==> src/rtl/tile_sequencer_pkg.sv <==
// Shared definitions for the tile sequencer: phase encodings and small helpers.
package tile_sequencer_pkg;

  // 3-bit phase encoding, also decoded by the debug register block.
  typedef enum logic [2:0] {
    SEQ_IDLE   = 3'd0,
    SEQ_LOAD_W = 3'd1,
    SEQ_LOAD_I = 3'd2,
    SEQ_RUN    = 3'd3,
    SEQ_DRAIN  = 3'd4
  } seq_state_e;

  // Each tile starts with a weight load unless the job has no weight beats.
  function automatic seq_state_e first_load_state(input logic w_zero);
    return w_zero ? SEQ_LOAD_I : SEQ_LOAD_W;
  endfunction

endpackage

==> src/rtl/tile_sequencer_beat_counter.sv <==
// Beat counter with synchronous clear, increment and terminal-count compares.
module beat_counter #(
  parameter int CNT_W = 16
) (
  input  logic             clk,
  input  logic             rst_n,
  input  logic             clr_i,
  input  logic             inc_i,
  input  logic [CNT_W-1:0] cfg_i,
  output logic [CNT_W-1:0] cnt_o,
  output logic             last_o,
  output logic             full_o
);

  logic [CNT_W-1:0] cnt_q;
  logic [CNT_W-1:0] cnt_d;

  // Clear has priority so the terminal beat rewinds the counter.
  always_comb begin
    cnt_d = cnt_q;
    if (clr_i)      cnt_d = '0;
    else if (inc_i) cnt_d = cnt_q + CNT_W'(1);
  end

  // Count register.
  always_ff @(posedge clk or negedge rst_n) begin
    if (!rst_n) cnt_q <= '0;
    else        cnt_q <= cnt_d;
  end

  assign cnt_o  = cnt_q;
  // last: the next accepted beat is the final one; full: all beats seen.
  assign last_o = (cnt_q == (cfg_i - CNT_W'(1)));
  assign full_o = (cnt_q == cfg_i);

endmodule

==> src/rtl/tile_sequencer.sv <==
// Per-tile phase controller: weight load, input load, compute, drain.
module tile_sequencer
  import tile_sequencer_pkg::*;
#(
  parameter int CNT_W  = 16,
  parameter int TILE_W = 8
) (
  input  logic              clk,
  input  logic              rst_n,
  input  logic              i_start,
  input  logic [CNT_W-1:0]  i_cfg_w_beats,
  input  logic [CNT_W-1:0]  i_cfg_i_beats,
  input  logic [CNT_W-1:0]  i_cfg_o_beats,
  input  logic [TILE_W-1:0] i_cfg_num_tiles,
  input  logic              s_axis_tvalid,
  input  logic              s_axis_tlast,
  output logic              s_axis_tready,
  output logic              o_wbuf_valid,
  output logic              o_ibuf_valid,
  output logic              o_core_start,
  input  logic              i_core_done,
  input  logic              i_out_beat,
  output logic              o_out_tlast,
  output logic [TILE_W-1:0] o_tile_idx,
  output logic              o_busy,
  output logic              o_done,
  output logic              o_err
);

  seq_state_e        state_q;
  logic [TILE_W-1:0] tile_q;
  logic              start_q;
  logic              done_q;
  logic              err_q;

  logic [CNT_W-1:0]  wcfg_q;
  logic [CNT_W-1:0]  icfg_q;
  logic [CNT_W-1:0]  ocfg_q;
  logic [TILE_W-1:0] ntile_q;

  logic in_load_w, in_load_i, in_run, in_drain, out_phase;
  logic in_beat, w_beat, i_beat, cur_last, tlast_err;
  logic out_acc, out_over, out_stray;
  logic start_acc, drain_exit, last_tile;
  logic w_clr, i_clr, o_clr;
  logic w_last, w_full, i_last, i_full, o_last, o_full;
  logic [CNT_W-1:0] w_cnt, i_cnt, o_cnt;
  logic unused_cnt;

  assign in_load_w = (state_q == SEQ_LOAD_W);
  assign in_load_i = (state_q == SEQ_LOAD_I);
  assign in_run    = (state_q == SEQ_RUN);
  assign in_drain  = (state_q == SEQ_DRAIN);
  assign out_phase = in_run | in_drain;

  // Inbound routing is decided by phase and beat count, never by core state.
  assign s_axis_tready = in_load_w | in_load_i;
  assign o_wbuf_valid  = in_load_w & s_axis_tvalid;
  assign o_ibuf_valid  = in_load_i & s_axis_tvalid;

  assign in_beat   = s_axis_tvalid & s_axis_tready;
  assign w_beat    = in_beat & in_load_w;
  assign i_beat    = in_beat & in_load_i;
  assign cur_last  = in_load_w ? w_last : i_last;
  assign tlast_err = in_beat & (s_axis_tlast != cur_last);

  // Output beats overlap compute, so RUN and DRAIN both count; excess is an error.
  assign out_acc   = i_out_beat & out_phase & ~o_full;
  assign out_over  = i_out_beat & out_phase & o_full;
  assign out_stray = i_out_beat & ~out_phase;

  assign start_acc  = i_start & (state_q == SEQ_IDLE);
  assign drain_exit = in_drain & (o_full | (out_acc & o_last));
  assign last_tile  = (tile_q == (ntile_q - TILE_W'(1)));

  assign w_clr = start_acc | (w_beat & w_last);
  assign i_clr = start_acc | (i_beat & i_last);
  assign o_clr = start_acc | drain_exit;

  beat_counter #(.CNT_W(CNT_W)) u_wcnt (
    .clk(clk), .rst_n(rst_n), .clr_i(w_clr), .inc_i(w_beat), .cfg_i(wcfg_q),
    .cnt_o(w_cnt), .last_o(w_last), .full_o(w_full)
  );

  beat_counter #(.CNT_W(CNT_W)) u_icnt (
    .clk(clk), .rst_n(rst_n), .clr_i(i_clr), .inc_i(i_beat), .cfg_i(icfg_q),
    .cnt_o(i_cnt), .last_o(i_last), .full_o(i_full)
  );

  beat_counter #(.CNT_W(CNT_W)) u_ocnt (
    .clk(clk), .rst_n(rst_n), .clr_i(o_clr), .inc_i(out_acc), .cfg_i(ocfg_q),
    .cnt_o(o_cnt), .last_o(o_last), .full_o(o_full)
  );

  // Load counters never reach full and raw counts are debug-only here.
  assign unused_cnt = ^{w_full, i_full, w_cnt, i_cnt, o_cnt};

  // Job configuration snapshot; a running job ignores later input changes.
  always_ff @(posedge clk) begin
    if (start_acc) begin
      wcfg_q  <= i_cfg_w_beats;
      icfg_q  <= (i_cfg_i_beats == '0) ? CNT_W'(1) : i_cfg_i_beats;
      ocfg_q  <= i_cfg_o_beats;
      ntile_q <= i_cfg_num_tiles;
    end
  end

  // Phase FSM with registered start/done/error outputs.
  always_ff @(posedge clk or negedge rst_n) begin
    if (!rst_n) begin
      state_q <= SEQ_IDLE;
      tile_q  <= '0;
      start_q <= 1'b0;
      done_q  <= 1'b0;
      err_q   <= 1'b0;
    end else begin
      start_q <= 1'b0;
      done_q  <= 1'b0;
      if (tlast_err | out_over | out_stray) err_q <= 1'b1;
      case (state_q)
        SEQ_IDLE: begin
          if (i_start) begin
            err_q  <= 1'b0;
            tile_q <= '0;
            if (i_cfg_num_tiles == '0) done_q  <= 1'b1;
            else                       state_q <= first_load_state(i_cfg_w_beats == '0);
          end
        end
        SEQ_LOAD_W: begin
          if (w_beat & w_last) state_q <= SEQ_LOAD_I;
        end
        SEQ_LOAD_I: begin
          if (i_beat & i_last) begin
            state_q <= SEQ_RUN;
            start_q <= 1'b1;
          end
        end
        SEQ_RUN: begin
          // The core's done is not trusted during its own start cycle.
          if (i_core_done & ~start_q) state_q <= SEQ_DRAIN;
        end
        SEQ_DRAIN: begin
          if (drain_exit) begin
            if (last_tile) begin
              state_q <= SEQ_IDLE;
              done_q  <= 1'b1;
            end else begin
              tile_q  <= tile_q + TILE_W'(1);
              state_q <= first_load_state(wcfg_q == '0);
            end
          end
        end
        default: state_q <= SEQ_IDLE;
      endcase
    end
  end

  assign o_core_start = start_q;
  assign o_done       = done_q;
  assign o_err        = err_q;
  assign o_tile_idx   = tile_q;
  assign o_busy       = (state_q != SEQ_IDLE);
  assign o_out_tlast  = out_phase & o_last;

endmodule

==> config.mk <==
export PLATFORM = asap7
export DESIGN_NAME = tile_sequencer
export DESIGN_NICKNAME = d
export VERILOG_FILES = /design/src/rtl/tile_sequencer_pkg.sv /design/src/rtl/tile_sequencer_beat_counter.sv /design/src/rtl/tile_sequencer.sv
export SDC_FILE = /design/constraint.sdc
export NUM_CORES = 1
export LEC_CHECK = 0
export BUFFER_PORTS_ARGS = -buffer_cell BUFx4_ASAP7_75t_R
export CAP_MARGIN = 20
export CORE_UTILIZATION = 45
export CORNER = WC
export DETAILED_ROUTE_END_ITERATION = 7
export PLACE_DENSITY = 0.74
export SLEW_MARGIN = 15
export SYNTH_ARGS = -nofsm -noshare
export SYNTH_HDL_FRONTEND = slang
export SYNTH_SLANG_ARGS = --single-unit
export TNS_END_PERCENT = 100
==> constraint.sdc <==
# times in ps, capacitances in fF
create_clock -name clk -period 1006 [get_ports clk]
set_clock_uncertainty 10 [all_clocks]
set_input_delay 201.2 -clock clk [delete_from_list [all_inputs] [get_ports clk]]
set_output_delay 201.2 -clock clk [all_outputs]
set_load 0.5 [all_outputs]
==> asap7_excerpts/config.mk <==
# Excerpt of asap7/config.mk
# A value set with ?= is a default, which the design's own settings replace.
export DONT_USE_CELLS          = *x1p*_ASAP7* *xp*_ASAP7*
export DONT_USE_CELLS          += SDF* ICG*
export IO_PLACER_H             ?= M4
export IO_PLACER_V             ?= M5
export MIN_ROUTING_LAYER       ?= M2
export MIN_CLK_ROUTING_LAYER   ?= M4
export MAX_ROUTING_LAYER       ?= M7
==> asap7_excerpts/tech.lef <==
# Excerpt of asap7/lef/asap7_tech_1x_201209.lef
LAYER M1
  TYPE ROUTING ;
  DIRECTION VERTICAL ;
  PITCH 0.036 ;
  WIDTH 0.018 ;
END M1
LAYER M2
  TYPE ROUTING ;
  DIRECTION HORIZONTAL ;
  WIDTH 0.018 ;
  PITCH 0.045 0.036 ;
END M2
LAYER M3
  TYPE ROUTING ;
  DIRECTION VERTICAL ;
  PITCH 0.036 ;
  WIDTH 0.018 ;
END M3
LAYER M4
  TYPE ROUTING ;
  DIRECTION HORIZONTAL ;
  PITCH 0.048 ;
  WIDTH 0.024 ;
END M4
LAYER M5
  TYPE ROUTING ;
  DIRECTION VERTICAL ;
  PITCH 0.048 ;
  WIDTH 0.024 ;
END M5
LAYER M6
  TYPE ROUTING ;
  DIRECTION HORIZONTAL ;
  PITCH 0.064 ;
  WIDTH 0.032 ;
END M6
LAYER M7
  TYPE ROUTING ;
  DIRECTION VERTICAL ;
  PITCH 0.064 ;
  WIDTH 0.032 ;
  TYPE ROUTING ;
  DIRECTION VERTICAL ;
END M7
# Excerpt of asap7/lef/asap7sc7p5t_28_R_1x_220121a.lef
SITE asap7sc7p5t
  CLASS CORE ;
  SIZE 0.054 BY 0.270 ;
END asap7sc7p5t
==> asap7_excerpts/setRC.tcl <==
# Excerpt of asap7/setRC.tcl
# kohm/um and fF/um, for estimates until the routed wires are extracted.
set_layer_rc -layer M2 -resistance 4.62311E-02 -capacitance 1.84542E-01
set_layer_rc -layer M3 -resistance 3.63251E-02 -capacitance 1.53955E-01
set_layer_rc -layer M4 -resistance 2.03083E-02 -capacitance 1.89434E-01
set_layer_rc -layer M5 -resistance 1.93005E-02 -capacitance 1.71593E-01
set_layer_rc -layer M6 -resistance 1.18619E-02 -capacitance 1.76146E-01
set_layer_rc -layer M7 -resistance 1.25311E-02 -capacitance 1.47030E-01
set_wire_rc -signal -resistance 3.23151E-02 -capacitance 1.73323E-01
set_wire_rc -clock -resistance 5.13971E-02 -capacitance 1.44549E-01
==> asap7_excerpts/cells.lib <==
/* Excerpt of the cell library that the flow read, with its values unchanged. It holds, for a
   selection of cell families, the type with the most instances after synthesis of run 1. It also
   covers part of the worst setup path after layout of run 1. Some of that path's arcs have their
   delay table, in full. The other tables are samples, cut to their first index points. Units and
   nominal conditions, the same in each file, are given once. Other cells, attributes and tables are
   omitted. */
/* asap7/lib/NLDM/asap7sc7p5t_AO_RVT_SS_nldm_211120.lib.gz */
library (asap7sc7p5t_AO_RVT_SS_nldm_211120) {
  delay_model : table_lookup;
  capacitive_load_unit (1,ff);
  leakage_power_unit : "1pW";
  time_unit : "1ps";
  voltage_unit : "1V";
  input_threshold_pct_fall : 50;
  input_threshold_pct_rise : 50;
  nom_temperature : 100;
  nom_voltage : 0.63;
  output_threshold_pct_fall : 50;
  output_threshold_pct_rise : 50;
  slew_lower_threshold_pct_fall : 10;
  slew_lower_threshold_pct_rise : 10;
  slew_upper_threshold_pct_fall : 90;
  slew_upper_threshold_pct_rise : 90;
  operating_conditions (PVT_0P63V_100C) {
    process : 1;
    temperature : 100;
    voltage : 0.63;
  }
  power_lut_template (power_template_7x7_x1) {
    variable_1 : input_transition_time;
    variable_2 : total_output_net_capacitance;
  }
  cell (AO21x1_ASAP7_75t_R) {
    area : 0.08748;
    leakage_power () {
      value : 1595.57;
    }
    pin (Y) {
      direction : output;
      function : "(A1 * A2) + (B)";
      internal_power () {
        related_pin : "B";
        when : "(!A1 * !A2)";
        rise_power (power_template_7x7_x1) {
          index_1 ("5, 10");
          index_2 ("0.72, 1.44, 2.88");
          values ( \
            "0.0825674, 0.085276, 0.087346", \
            "0.0801757, 0.0829891, 0.0852547" \
          );
        }
      }
    }
    pin (A1) {
      direction : input;
      capacitance : 0.514506;
      rise_capacitance : 0.514506;
      fall_capacitance : 0.50706;
    }
    pin (A2) {
      direction : input;
      capacitance : 0.528252;
      rise_capacitance : 0.528014;
      fall_capacitance : 0.528252;
    }
    pin (B) {
      direction : input;
      capacitance : 0.529141;
      rise_capacitance : 0.525341;
      fall_capacitance : 0.529141;
    }
  }
}
/* asap7/lib/NLDM/asap7sc7p5t_INVBUF_RVT_SS_nldm_220122.lib.gz */
library (asap7sc7p5t_INVBUF_RVT_SS_nldm_211120) {
  lu_table_template (delay_template_7x7_x1) {
    variable_1 : input_net_transition;
    variable_2 : total_output_net_capacitance;
  }
  cell (BUFx4_ASAP7_75t_R) {
    area : 0.10206;
    pin (Y) {
      direction : output;
      function : "A";
      timing () {
        related_pin : "A";
        timing_sense : positive_unate;
        timing_type : combinational;
        cell_rise (delay_template_7x7_x1) {
          index_1 ("5, 10, 20, 40, 80, 160, 320");
          index_2 ("2.88, 5.76, 11.52, 23.04, 46.08, 92.16, 184.32");
          values ( \
            "33.5128, 39.4729, 49.7849, 68.8996, 106.243, 180.491, 328.688", \
            "35.2431, 41.2353, 51.5408, 70.6716, 108.036, 182.248, 330.449", \
            "38.878, 44.8562, 55.1494, 74.2905, 111.627, 185.888, 334.085", \
            "46.5593, 52.5005, 62.7893, 81.939, 119.336, 193.587, 341.807", \
            "59.8078, 65.8752, 76.1721, 95.2065, 132.663, 206.858, 355.043", \
            "78.3359, 84.8688, 95.4042, 114.652, 151.977, 226.092, 374.238", \
            "103.817, 111.04, 122.401, 141.885, 179.146, 253.25, 400.913" \
          );
        }
      }
    }
    pin (A) {
      direction : input;
      capacitance : 0.511385;
      rise_capacitance : 0.511385;
      fall_capacitance : 0.510635;
    }
  }
  cell (INVx1_ASAP7_75t_R) {
    area : 0.04374;
    leakage_power () {
      value : 707.158;
    }
    pin (Y) {
      direction : output;
      function : "!A";
    }
    pin (A) {
      direction : input;
      capacitance : 0.578766;
      rise_capacitance : 0.578766;
      fall_capacitance : 0.578112;
    }
  }
}
/* asap7/lib/NLDM/asap7sc7p5t_SIMPLE_RVT_SS_nldm_211120.lib.gz */
library (asap7sc7p5t_SIMPLE_RVT_SS_nldm_211120) {
  lu_table_template (delay_template_7x7_x1) {
    variable_1 : input_net_transition;
    variable_2 : total_output_net_capacitance;
  }
  power_lut_template (power_template_7x7_x1) {
    variable_1 : input_transition_time;
    variable_2 : total_output_net_capacitance;
  }
  cell (AND3x1_ASAP7_75t_R) {
    area : 0.08748;
    leakage_power () {
      value : 1507.8;
    }
    pin (Y) {
      direction : output;
      function : "(A * B * C)";
      internal_power () {
        related_pin : "C";
        rise_power (power_template_7x7_x1) {
          index_1 ("5, 10, 20");
          index_2 ("0.72, 1.44");
          values ( \
            "0.080771, 0.0837725", \
            "0.0788434, 0.0817782", \
            "0.0761583, 0.0789073" \
          );
        }
      }
    }
    pin (A) {
      direction : input;
      capacitance : 0.548668;
      rise_capacitance : 0.547046;
      fall_capacitance : 0.548668;
    }
    pin (B) {
      direction : input;
      capacitance : 0.511133;
      rise_capacitance : 0.511133;
      fall_capacitance : 0.501984;
    }
    pin (C) {
      direction : input;
      capacitance : 0.510343;
      rise_capacitance : 0.510343;
      fall_capacitance : 0.499426;
    }
  }
  cell (AND4x1_ASAP7_75t_R) {
    area : 0.10206;
    pin (Y) {
      direction : output;
      function : "(A * B * C * D)";
      timing () {
        related_pin : "A";
        timing_sense : positive_unate;
        timing_type : combinational;
        cell_rise (delay_template_7x7_x1) {
          index_1 ("5, 10, 20, 40, 80, 160, 320");
          index_2 ("0.72, 1.44, 2.88, 5.76, 11.52, 23.04, 46.08");
          values ( \
            "39.1827, 45.6972, 56.7521, 76.3019, 113.617, 187.394, 334.621", \
            "40.2212, 46.7125, 57.6849, 77.281, 114.573, 188.429, 335.688", \
            "42.5681, 49.0651, 60.0527, 79.6205, 116.932, 190.724, 337.971", \
            "48.3751, 54.798, 65.6762, 85.3369, 122.654, 196.459, 343.713", \
            "58.105, 64.7437, 75.8849, 95.6346, 132.991, 206.779, 354.038", \
            "72.2912, 79.0489, 90.3428, 110.187, 148.354, 222.129, 369.276", \
            "93.3918, 100.515, 112.185, 132.275, 170.08, 244.746, 392.449" \
          );
        }
      }
    }
    pin (A) {
      direction : input;
      capacitance : 0.553061;
      rise_capacitance : 0.552403;
      fall_capacitance : 0.553061;
    }
    pin (B) {
      direction : input;
      capacitance : 0.510941;
      rise_capacitance : 0.510941;
      fall_capacitance : 0.502132;
    }
    pin (C) {
      direction : input;
      capacitance : 0.507309;
      rise_capacitance : 0.507309;
      fall_capacitance : 0.496968;
    }
    pin (D) {
      direction : input;
      capacitance : 0.526481;
      rise_capacitance : 0.526481;
      fall_capacitance : 0.514802;
    }
  }
}
# [The excerpt's cells in the synthesized netlist of run 1]
[synth_cells_by_type] cell="AO21x1" count=88 area_um2=7.698
[synth_cells_by_type] cell="INVx1" count=74 area_um2=3.237
[synth_cells_by_type] cell="AND3x1" count=68 area_um2=5.949
[synth_cells_by_type] cell="AND4x1" count=27 area_um2=2.756
[synth_cells_by_type] cell="types not in the excerpt (35)" count=585 area_um2=91.781
[synth_cells_by_type] cell="total" count=842 area_um2=111.420

# [Slew, load and delay along the final worst setup path of run 1]
# Loads are pin plus wire capacitance. Wire resistance can move a delay away from a plain table lookup.
[layout_path_start] path_type="reg-to-output" launch_clk_at_ps=125.0
[layout_path_arcs] cell="DFFHQNx1" pins="CLK to QN" edge_in_out="rise to rise" wire_delay_in_ps=0.0 in_slew_ps=22.5 load_cap_fF=4.63 arc_delay_ps=108.0
[layout_path_arcs] cell="AND4x2" pins="C to Y" edge_in_out="rise to rise" wire_delay_in_ps=0.5 in_slew_ps=85.2 load_cap_fF=13.03 arc_delay_ps=110.6
[layout_path_arcs] cell="AND5x1" pins="C to Y" edge_in_out="rise to rise" wire_delay_in_ps=1.8 in_slew_ps=111.8 load_cap_fF=1.30 arc_delay_ps=79.5
[layout_path_arcs] cell="XOR2x2" pins="B to Y" edge_in_out="rise to rise" wire_delay_in_ps=0.2 in_slew_ps=34.3 load_cap_fF=1.72 arc_delay_ps=41.8
[layout_path_arcs] cell="AND3x1" pins="A to Y" edge_in_out="rise to rise" wire_delay_in_ps=0.1 in_slew_ps=21.9 load_cap_fF=0.72 arc_delay_ps=36.9
[layout_path_arcs] cell="AND4x1" pins="B to Y" edge_in_out="rise to rise" wire_delay_in_ps=0.1 in_slew_ps=19.8 load_cap_fF=1.30 arc_delay_ps=49.8
[layout_path_arcs] cell="AND4x1" pins="A to Y" edge_in_out="rise to rise" wire_delay_in_ps=0.1 in_slew_ps=30.8 load_cap_fF=0.56 arc_delay_ps=44.3
[layout_path_arcs] cell="BUFx4" pins="A to Y" edge_in_out="rise to rise" wire_delay_in_ps=0.0 in_slew_ps=20.5 load_cap_fF=0.78 arc_delay_ps=34.7
[layout_path_end] arrival_ps=633.4 required_ps=794.8 slack_ps=161.4

==> summary.txt, run 1 <==
Worst setup path
  – Setup crit start kind: flip-flop
  – R2R Setup Slk: 270 ps
  – Crit Reg-Reg Endpoint: u_wcnt.cnt_o[12]
  – Worst Path Required: 795 ps
  – CP arrival: 633 ps
  – Worst R2R Start: wcfg_q[2]
  – Critical path capture point type: output port
  – Critical path class: flip-flop to output port
  – R2R depth: 9
  – CP Max Fanout: 17

Clock network
  – CTS clk-pin slew, worst paths: 24 ps
  – # H-tree levels: 4
  – CTS Sinks: 118
  – CTS tree: done
  – Worst-Skew Late Latency: 127 ps
  – Clock tree buffer depth: 2
  – CTS Hold Bufs: 0
  – Clock root buffer: BUFx4
  – Setup Fix Bufs, Post-CTS: 0
  – # resized after CTS: 0
  – TritonCTS buffer count: 17

Floorplan
  – Row count: 57
  – Die Area: 315 um^2
  – Die height: 17.7 um
  – Initial Util: 46.2%
  – Die X: 17.7 um
  – Core Area: 241 um^2
  – Io pins: 79

Worst hold path
  – WHS Endpoint: icfg_q[0]
  – Worst hold-check path type: flip-flop to flip-flop
  – Hold path startpoint: icfg_q[0]
  – Hold Crit Depth: 1

Global routing
  – First-pass GRT wire length: 3.61 mm
  – Pin count of the biggest net entering global routing: 63
  – Gr usage total: 8.73%
  – Vias in the first global route: 7377
  – GR Overflow Total: 0

Logic synthesis
  – Post-synthesis sequential area ratio: 35.7%
  – Yosys synthesis warning count: 1
  – Yosys cell types: 39
  – Mapped Avg Cell Area: 0.132 um^2
  – Synth Cell Area: 111 um^2
  – FF+latch count, synth: 118
  – Top FF cell, synth: DFFASRHQNx1
  – Post-synthesis instance total: 842
  – Synth async-reset ratio: 52.5%

Timing
  – Min Tclk post-route: 845 ps
  – Final worst slack: 161 ps
  – Final count of negative-setup-slack endpoints: 0
  – RSZ-0062 raised after global routing: no
  – Fmax: 1180 MHz
  – Slew headroom: 21.2%
  – Setup TNS: 0 ps
  – Period utilization: 84.0%
  – Fin. max-slew vios: 0
  – Slew at the pin closest to its max-slew limit: 252 ps
  – Final Hold Violating Endpoints: 0

Power
  – Clock share of power: 23.0%
  – Psw: 0.236 mW
  – Cell-internal power: 0.445 mW
  – Switching share of total power: 34.6%
  – Static leakage: 1420 nW
  – Register share of total power: 32.0%
  – Total power draw: 0.682 mW
  – Combinational Power Share: 45.0%
  – Peak VDD IR: 2.07 mV
  – Pwr/cell area: 5300 nW/um^2

Route
  – DRC: 0
  – Avg WL per Cell: 2.08 um
  – Routed wl M4: 247 um
  – DR pass1 iterations: 4
  – Vias: 8085
  – Routed length on M2: 918 um
  – Post-Route WL: 2.25 mm
  – Via/cell ratio: 7.49
  – Antenna Violating Nets Remaining: 0
  – M3 Routed Length: 1.03 mm
  – DR iter-0 viols: 239

Layout
  – Area delta synth->final: 15.5%
  – Commonest cells after routing, fill and taps aside: AO21x1, BUFx4, INVx1
  – Post-layout instance area: 129 um^2
  – Final nets: 1017
  – N_diodes: 0
  – Share of layout cells above drive strength 1: 31.2%
  – Most common cell after layout, fill and taps aside: AO21x1

Placed design
  – Placer congestion estimate: 0.578
  – Post-DP Area: 122 um^2
  – Worst slack, placed: 277 ps
  – Post-DP HPWL: 1.68 mm
  – Buffers on Ports: 78

Flow run
  – Max-cap violations: 0

Outcome
  – Status: finished clean
power by group through the flow:
stage | Combinational, mW | Sequential [mW] | Clock, mW
6_report | 0.307 | 0.219 | 0.157
4_1_cts | 0.306 | 0.218 | 0.157
3_5_place_dp | 0.304 | 0.220 | 0
3_3_place_gp | 0.302 | 0.220 | 0
2_1_floorplan | 0.289 | 0.203 | 0
5_1_grt | 0.321 | 0.222 | 0.161
stage by stage:
step,hold WS [ps],util (%),std cells
3_3_place_gp,89.1,50.6,1049
6_report,91.8,53.4,1080
4_1_cts,91.5,53.4,1080
2_1_floorplan,79.4,-,903
5_1_grt,95.0,53.4,1080
3_5_place_dp,91.2,50.6,1049
kinds of logic (layout without fill, tap and decap cells):
kind of cell    Yosys count  count (layout)  share of synthesized area, %
buf+inv                 123             186                          6.23
fa+ha+maj                 1               1                         0.118
compound gates          199             199                          19.1
other cells               1              62                        0.0393
flops                   118             118                          35.7
simple gates            318             318                          27.0
xor+xnor                 82              82                          11.8
routing by layer:
metal  share of wire [%]  global-route usage, %  up-vias
M7                     0                      0        -
M6                     0                      0        0
M5                   2.2                   2.16        0
M4                    11                   3.03       56
M3                    46                   16.0      479
M2                    41                   21.7     4442
M1                     -                      -     3108
state kept, by name, indices dropped and copies added, names as in the netlist:
register	count
o_done	1
o_core_start	1
state_q	3
u_wcnt.cnt_o	16
ntile_q	8
ocfg_q	16
o_err	1
wcfg_q	16
u_icnt.cnt_o	16
icfg_q	16
u_ocnt.cnt_o	16
o_tile_idx	8
critical path, cell delays in order, from the launching register on:
cell and delay, ps:
DFFHQNx1 108, AND4x2 111, AND5x1 79, XOR2x2 42
AND3x1 37, AND4x1 50, AND4x1 44, BUFx4 35
area by class of cell:
| type | count | area, um^2 |
|---|---|---|
| Fill cell | 1194 | 112 |
| Multi-Input combinational cell | 600 | 64.6 |
| Tie cell | 62 | 2.71 |
| Tap cell | 114 | 3.32 |
| Clock inverter | 4 | 0.365 |
| Inverter | 74 | 3.24 |
| Clock buffer | 27 | 6.40 |
| Timing Repair Buffer | 81 | 8.19 |
| Sequential cell | 118 | 39.8 |
synthesized netlist by cell type (8+ instances only):
cell          n  area [um^2]
XNOR2x2      51         8.18
AO21x1       88         7.70
OR5x1         8        0.933
OR4x1        18         1.84
AOI21x1       9         1.05
OR3x1        30         2.62
BUFx2        42         3.06
OA211x2      16         1.87
OA21x2       34         3.47
AO32x1       15         1.75
OAI21x1      18         2.10
AND3x1       68         5.95
XOR2x2       30         4.81
NOR2x1       50         4.37
INVx1        74         3.24
OR2x2        23         2.01
AND5x1       12         1.40
AND2x2       25         2.19
AND4x1       27         2.76
NAND2x1      42         3.67
DFFHQNx1     56         16.3
DFFASRHQNx1  62         23.5
how the worst max path moves through the flow:
stage                           from                to  slack [ps]
after floorplan           i_out_beat  u_ocnt.cnt_o[15]         336
after global placement    i_out_beat  u_ocnt.cnt_o[15]         284
after detailed placement  i_out_beat  u_ocnt.cnt_o[15]         277
after CTS                  ocfg_q[0]       o_out_tlast         162
after global routing       ocfg_q[0]       o_out_tlast         142
final                      ocfg_q[0]       o_out_tlast         161
No activity file was read; power rests on OpenSTA's default activity.
==> inputs of run 2 (changes only) <==
- ABC_AREA: default -> 1
- clock period: 1006 -> 785 ps (I/O delays scaled with it)
==> summary.txt, run 2 <==
Timing
  – Fmax: 1330 MHz
  – Setup TNS: 0 ps (unchanged)
  – Final count of negative-setup-slack endpoints: 0 (unchanged)
  – Slew headroom: 30.2% (+9.0 points)
  – RSZ-0062 raised after global routing: no
  – Fin. max-slew vios: 0 (unchanged)
  – Min Tclk post-route: 750 ps
  – Period utilization: 95.6%
  – Final Hold Violating Endpoints: 0 (unchanged)
  – Slew at the pin closest to its max-slew limit: 223 ps (-28.9 ps)

Logic synthesis
  – Post-synthesis instance total: 1049 (+25%)
  – Top cell type's share of synthesized area: 17.7% (-3.4 points)
  – Post-synthesis sequential area ratio: 29.9% (-5.8 points)
  – Dominant cell by count in the synthesized netlist: INVx1
  – Synth Cell Area: 133 um^2 (+19%)
  – Area contributors post-synth: DFFASRHQNx1, DFFHQNx1, NOR2x1
  – Area leader, netlist: DFFASRHQNx1
  – Mapped Avg Cell Area: 0.127 um^2 (-4.1%)
  – Yosys cell types: 43 (+10%)
  – Yosys synthesis warning count: 1 (unchanged)
  – Synth cell count leaders: INVx1, NOR2x1, NAND2x1
  – FF+latch count, synth: 118 (unchanged)
  – Top FF cell, synth: DFFASRHQNx1
  – Synth async-reset ratio: 52.5% (unchanged)

Layout
  – Fill cell count: 1460 (+22%)
  – Area delta synth->final: 12.6%
  – Final nets: 1245 (+22%)
  – Share of layout cells above drive strength 1: 26.8% (-4.4 points)
  – N_diodes: 0 (unchanged)
  – Most common cell after layout, fill and taps aside: INVx1
  – Post-layout instance area: 150 um^2 (+16%)
  – Commonest cells after routing, fill and taps aside: INVx1, NOR2x1, NAND2x1

Placed design
  – Placer congestion estimate: 0.570 (-1.3%)
  – Post-DP HPWL: 1.97 mm (+17%)
  – Buffers on Ports: 78 (unchanged)
  – Post-DP Area: 145 um^2 (+19%)

Route
  – Post-Route WL: 2.44 mm (+8.7%)
  – Via/cell ratio: 6.60 (-12%)
  – DRC: 0 (unchanged)
  – Antenna Violating Nets Remaining: 0 (unchanged)
  – Avg WL per Cell: 1.85 um (-11%)
  – DR pass1 iterations: 4 (unchanged)
  – DR iter-0 viols: 186 (-22%)
  – Vias: 8716 (+7.8%)

Worst setup path
  – WP buf/inv: 2 (+1)
  – Setup crit start kind: flip-flop
  – Cell breakdown of the critical path: NAND2x2 > NOR2x1 > NAND2x1 > NOR2x1 > OR3x1 > NOR2x1 > NAND3x1 > INVx1 > AND5x1 > BUFx4
  – Slowest CP cell: DFFHQNx1
  – Critical path startpoint: ocfg_q[1]
  – Crit-path max cell delay: 112 ps (about the same)
  – CP arrival: 583 ps (-50 ps)
  – Critical path capture point type: output port
  – Worst Path Required: 618 ps (-177 ps)
  – Crit path to: o_out_tlast
  – Number of cells on the critical path: 10 (+3)
  – Critical path class: flip-flop to output port
  – Worst R2R Start: state_q[2]
  – R2R Setup Slk: 130 ps (-141 ps)
  – R2R depth: 13 (+4)
  – Critical path's top delay family: simple AND/OR/NAND/NOR gates
  – Crit Reg-Reg Endpoint: o_tile_idx[2]
  – CP Max Fanout: 4 (-13)
  – Most frequent CP cell: NOR2x1

Global routing
  – First-pass GRT wire length: 3.92 mm (+8.6%)
  – Pin count of the biggest net entering global routing: 74 (+17%)
  – Gr usage total: 8.29% (-0.44 points)
  – GR Overflow Total: 0 (unchanged)
  – Vias in the first global route: 8252 (+12%)

Floorplan
  – Core Area: 291 um^2 (+21%)
  – Die X: 19.2 um (+8.2%)
  – Initial Util: 45.7% (-0.53 points)
  – Die Area: 368 um^2 (+17%)
  – Io pins: 79 (unchanged)
  – Die height: 19.2 um (+8.2%)
  – Row count: 63 (+11%)

Clock network
  – CTS clk-pin slew, worst paths: 21 ps (-2 ps)
  – Clock root buffer: BUFx4
  – TritonCTS buffer count: 17 (unchanged)
  – CTS Hold Bufs: 0 (unchanged)
  – Clock tree buffer depth: 2 (unchanged)
  – CTS Sinks: 118 (unchanged)
  – Setup Fix Bufs, Post-CTS: 0 (unchanged)
  – # H-tree levels: 4 (unchanged)
  – CTS tree: done
  – Worst-Skew Late Latency: 125 ps (about the same)
  – # resized after CTS: 0 (unchanged)

Power
  – Pwr/cell area: 6060 nW/um^2 (+14%)
  – Peak VDD IR: 2.47 mV (+19%)
  – Static leakage: 1600 nW (+13%)

Outcome
  – Status: finished clean

Worst hold path
  – Worst hold-check path type: primary input to asynchronous set/reset pin

Flow run
  – Max-cap violations: 0 (unchanged)
## run 2: cell count changes in the layout (fill, tap and decap cells not counted), moves of 20 or more
cell     previous run  this run
XOR2x2             30        54
OR2x2              23         2
INVx1              74       142
XNOR2x2            51        18
OAI21x1            18        53
OA21x2             34         9
AND4x1             27         7
NOR2x1             50       130
NAND2x2             0        24
AND3x1             68        45
OR3x1              30        10
AND2x2             25        45
NAND2x1            42       128
NAND3x1             6        27
## run 2: worst reg2reg max path: stages (launching register included)
cell and delay, ps:
DFFASRHQNx1 114, INVx1 23, AND3x2 80, NOR2x1 39
INVx2 21, OAI21x1 29, NOR2x2 46, NAND3x1 26
OAI21x1 45, INVx2 27, NAND2x2 26, NAND2x2 60
AND2x2 60, NOR2x1 16
## run 2: cell type report
cell class	count	area (um^2)	share of cell area [%]
Multi-Input combinational cell	747	83.1	55.5
Sequential cell	118	39.8	26.6
Timing Repair Buffer	84	8.44	5.64
Inverter	152	6.82	4.56
Clock buffer	25	4.65	3.11
Tap cell	126	3.67	2.45
Tie cell	62	2.71	1.81
Clock inverter	7	0.510	0.341
## run 2: logic make-up after synthesis
| kind of cell | share of synthesized area (%) |
|---|---|
| AOI/OAI and AO/OA | 15.9 |
| xor gates and xnor gates | 10.8 |
| buffers and inverters | 7.56 |
| DFF | 29.9 |
| other | 0.0329 |
| and+or+nand+nor | 35.8 |
## run 2: per-stage QoR
| step | setup WS (ps) | util (%) | total power [mW] | std cells | hold slack [ps] |
|---|---|---|---|---|---|
| floorplan | 207 | - | 0.706 | 1110 | 83.0 |
| global placement | 144 | 49.7 | 0.750 | 1289 | 91.8 |
| detailed placement | 131 | 49.7 | 0.755 | 1289 | 91.5 |
| CTS | 30.8 | 51.4 | 0.911 | 1321 | 51.1 |
| global route | 6.06 | 51.4 | 0.944 | 1321 | 46.8 |
| finish | 34.7 | 51.4 | 0.908 | 1321 | 47.8 |
## run 2: routing by layer
metal / part of all wire [%] / track usage, % / wire [um]
M2: 40 / 18.6 / 975
M3: 50 / 17.3 / 1230
M4: 6.5 / 2.24 / 158
M5: 3.2 / 2.27 / 77
M6: 0 / 0 / 0
M7: 0 / 0 / 0
## run 2: power breakdown
group          switching [mW]  internal [mW]  total (mW)
logic                   0.273          0.224       0.498
clock network          0.0587         0.0971       0.156
registers              0.0649          0.188       0.254
total                   0.397          0.509       0.908
## run 2: worst min-delay path by stage
stage,from,endpoint,slack (ps),cells after the start
after floorplan,u_icnt.cnt_o[13],u_icnt.cnt_o[13],83,1
after global placement,u_icnt.cnt_o[13],u_icnt.cnt_o[13],92,1
after detailed placement,u_icnt.cnt_o[13],u_icnt.cnt_o[13],91,1
after CTS,rst_n,o_tile_idx[2],51,1
after global routing,rst_n,o_tile_idx[2],47,1
final,rst_n,o_tile_idx[2],48,1
==> inputs of run 3 (changes only) <==
- CORE_ASPECT_RATIO: default -> 1.2
==> summary.txt, run 3 (synthesis gave the netlist of run 2 again) <==
Worst setup path
  – Setup crit start kind: flip-flop
  – Slowest CP cell: DFFHQNx1
  – CP arrival: 591 ps (+7 ps)
  – Critical path class: flip-flop to output port
  – Critical path capture point type: output port
  – Cell breakdown of the critical path: NAND2x2 > NOR2x1 > AND3x1 > NAND2x1 > XNOR2x1 > NAND3x1 > INVx1 > AND5x1 > BUFx4
  – Worst R2R Start: wcfg_q[1]
  – Crit Reg-Reg Endpoint: u_wcnt.cnt_o[15]
  – R2R depth: 12 (-1)
  – CP Max Fanout: 5 (+1)
  – R2R Setup Slk: 121 ps (-9 ps)
  – Crit-path max cell delay: 118 ps (+7 ps)
  – Crit path to: o_out_tlast
  – Worst Path Required: 618 ps (about the same)
  – Critical path startpoint: ocfg_q[4]

Floorplan
  – Io pins: 79 (unchanged)
  – Initial Util: 45.6% (-0.089 points)
  – Die height: 20.8 um (+8.5%)
  – Row count: 69 (+9.5%)
  – Die Area: 369 um^2 (about the same)
  – Core Area: 292 um^2 (+0.20%)
  – Die X: 17.7 um (-7.8%)

Clock network
  – Worst-Skew Late Latency: 124 ps (about the same)
  – CTS Sinks: 118 (unchanged)
  – CTS tree: done
  – CTS clk-pin slew, worst paths: 24 ps (+2 ps)
  – CTS Hold Bufs: 0 (unchanged)
  – TritonCTS buffer count: 17 (unchanged)
  – # resized after CTS: 0 (unchanged)
  – Setup Fix Bufs, Post-CTS: 0 (unchanged)
  – # H-tree levels: 4 (unchanged)
  – Clock root buffer: BUFx4
  – Clock tree buffer depth: 2 (unchanged)

Power
  – Pwr/cell area: 6300 nW/um^2 (+3.9%)
  – Static leakage: 1640 nW (+2.3%)
  – Peak VDD IR: 2.36 mV (-4.3%)

Timing
  – Final count of negative-setup-slack endpoints: 0 (unchanged)
  – Setup TNS: 0 ps (unchanged)
  – Min Tclk post-route: 758 ps (+7.44 ps)
  – RSZ-0062 raised after global routing: no
  – Slew at the pin closest to its max-slew limit: 255 ps (+31.7 ps)
  – Final Hold Violating Endpoints: 0 (unchanged)
  – Period utilization: 96.5% (+0.95 points)
  – Slew headroom: 20.3% (-9.9 points)
  – Fin. max-slew vios: 0 (unchanged)
  – Fmax: 1320 MHz (-0.98%)

Route
  – DR iter-0 viols: 178 (-4.3%)
  – Vias: 8750 (+0.39%)
  – Post-Route WL: 2.49 mm (+1.8%)
  – Antenna Violating Nets Remaining: 0 (unchanged)
  – DRC: 0 (unchanged)
  – Avg WL per Cell: 1.87 um (+1.1%)
  – Via/cell ratio: 6.58 (-0.29%)
  – DR pass1 iterations: 4 (unchanged)

Layout
  – Final nets: 1242 (-0.24%)
  – Fill cell count: 1479 (+1.3%)
  – Most common cell after layout, fill and taps aside: INVx1
  – Register Area: 39.8 um^2 (unchanged)
  – Final Util: 52.0% (+0.52 points)
  – Commonest cells after routing, fill and taps aside: INVx1, NOR2x1, NAND2x1
  – Cell Count, Final, Fillers Out: 1330 (+0.68%)
  – Share of layout cells above drive strength 1: 26.7% (-0.10 points)
  – Area delta synth->final: 13.9%
  – Post-layout instance area: 152 um^2 (+1.2%)
  – Footprint of the multi-input gates: 83.1 um^2 (unchanged)
  – N_diodes: 0 (unchanged)

Placed design
  – Buffers on Ports: 78 (unchanged)
  – Placer congestion estimate: 0.582 (+2.1%)
  – Cells after DPL: 1298 (+0.70%)
  – Post-DP HPWL: 2.01 mm (+1.8%)
  – Post-DP Area: 145 um^2 (about the same)

Outcome
  – Status: finished clean

Global routing
  – Vias in the first global route: 8566 (+3.8%)
  – Pin count of the biggest net entering global routing: 76 (+2.7%)
  – GR Overflow Total: 0 (unchanged)
  – First-pass GRT wire length: 4.05 mm (+3.1%)
  – Gr usage total: 8.39% (+0.092 points)

Worst hold path
  – Worst hold-check path type: primary input to asynchronous set/reset pin

Flow run
  – Max-cap violations: 0 (unchanged)
-- run 3: changes by cell type in the layout (fill, tap and decap cells not counted) --
cell	previous run	this run
INVx3	6	3
BUFx24	1	5
BUFx4f	4	2
BUFx2	6	3
BUFx10	17	19
INVx1	142	141
INVx6	0	1
BUFx4	80	79
-- run 3: metrics by stage --
step | power, mW | hold slack [ps] | setup slack (ps)
6_report | 0.955 | 44.7 | 27.3
2_1_floorplan | 0.706 | 83.0 | 207
5_1_grt | 0.991 | 39.5 | 1.04
3_3_place_gp | 0.750 | 90.7 | 139
4_1_cts | 0.957 | 44.3 | 21.3
3_5_place_dp | 0.755 | 91.8 | 127
-- run 3: metal layers --
layer  GRT usage, %  routed length [um]
M6                0                   0
M7                0                   0
M5             2.57                  87
M3             18.5                1340
M4             1.92                 146
M2             17.5                 912
-- run 3: worst min-delay path by stage --
stage,to,cells past startpoint
floorplan,u_icnt.cnt_o[13],1
global placement,u_icnt.cnt_o[13],1
detailed placement,u_icnt.cnt_o[13],1
CTS,o_tile_idx[6],1
global route,o_tile_idx[5],1
finish,o_tile_idx[5],1
-- run 3: final cells by class --
type | instances | share of cell area, %
Clock buffer | 28 | 4.27
Clock inverter | 4 | 0.240
Inverter | 152 | 4.50
Multi-Input combinational cell | 747 | 54.8
Sequential cell | 118 | 26.3
Tap cell | 138 | 2.65
Tie cell | 62 | 1.79
Timing Repair Buffer | 81 | 5.43
-- run 3: power by group --
group	switching [mW]	total, mW	internal [mW]
Sequential	0.0664	0.255	0.188
Clock	0.0629	0.202	0.139
Combinational	0.274	0.498	0.223
-- run 3: worst max-delay path: cells and delay by family (launching register included) --
kind	cells	cell delay, ps
and+or+nand+nor	6	253
buffers and inverters	2	53
DFF	1	118
xor gates and xnor gates	1	40
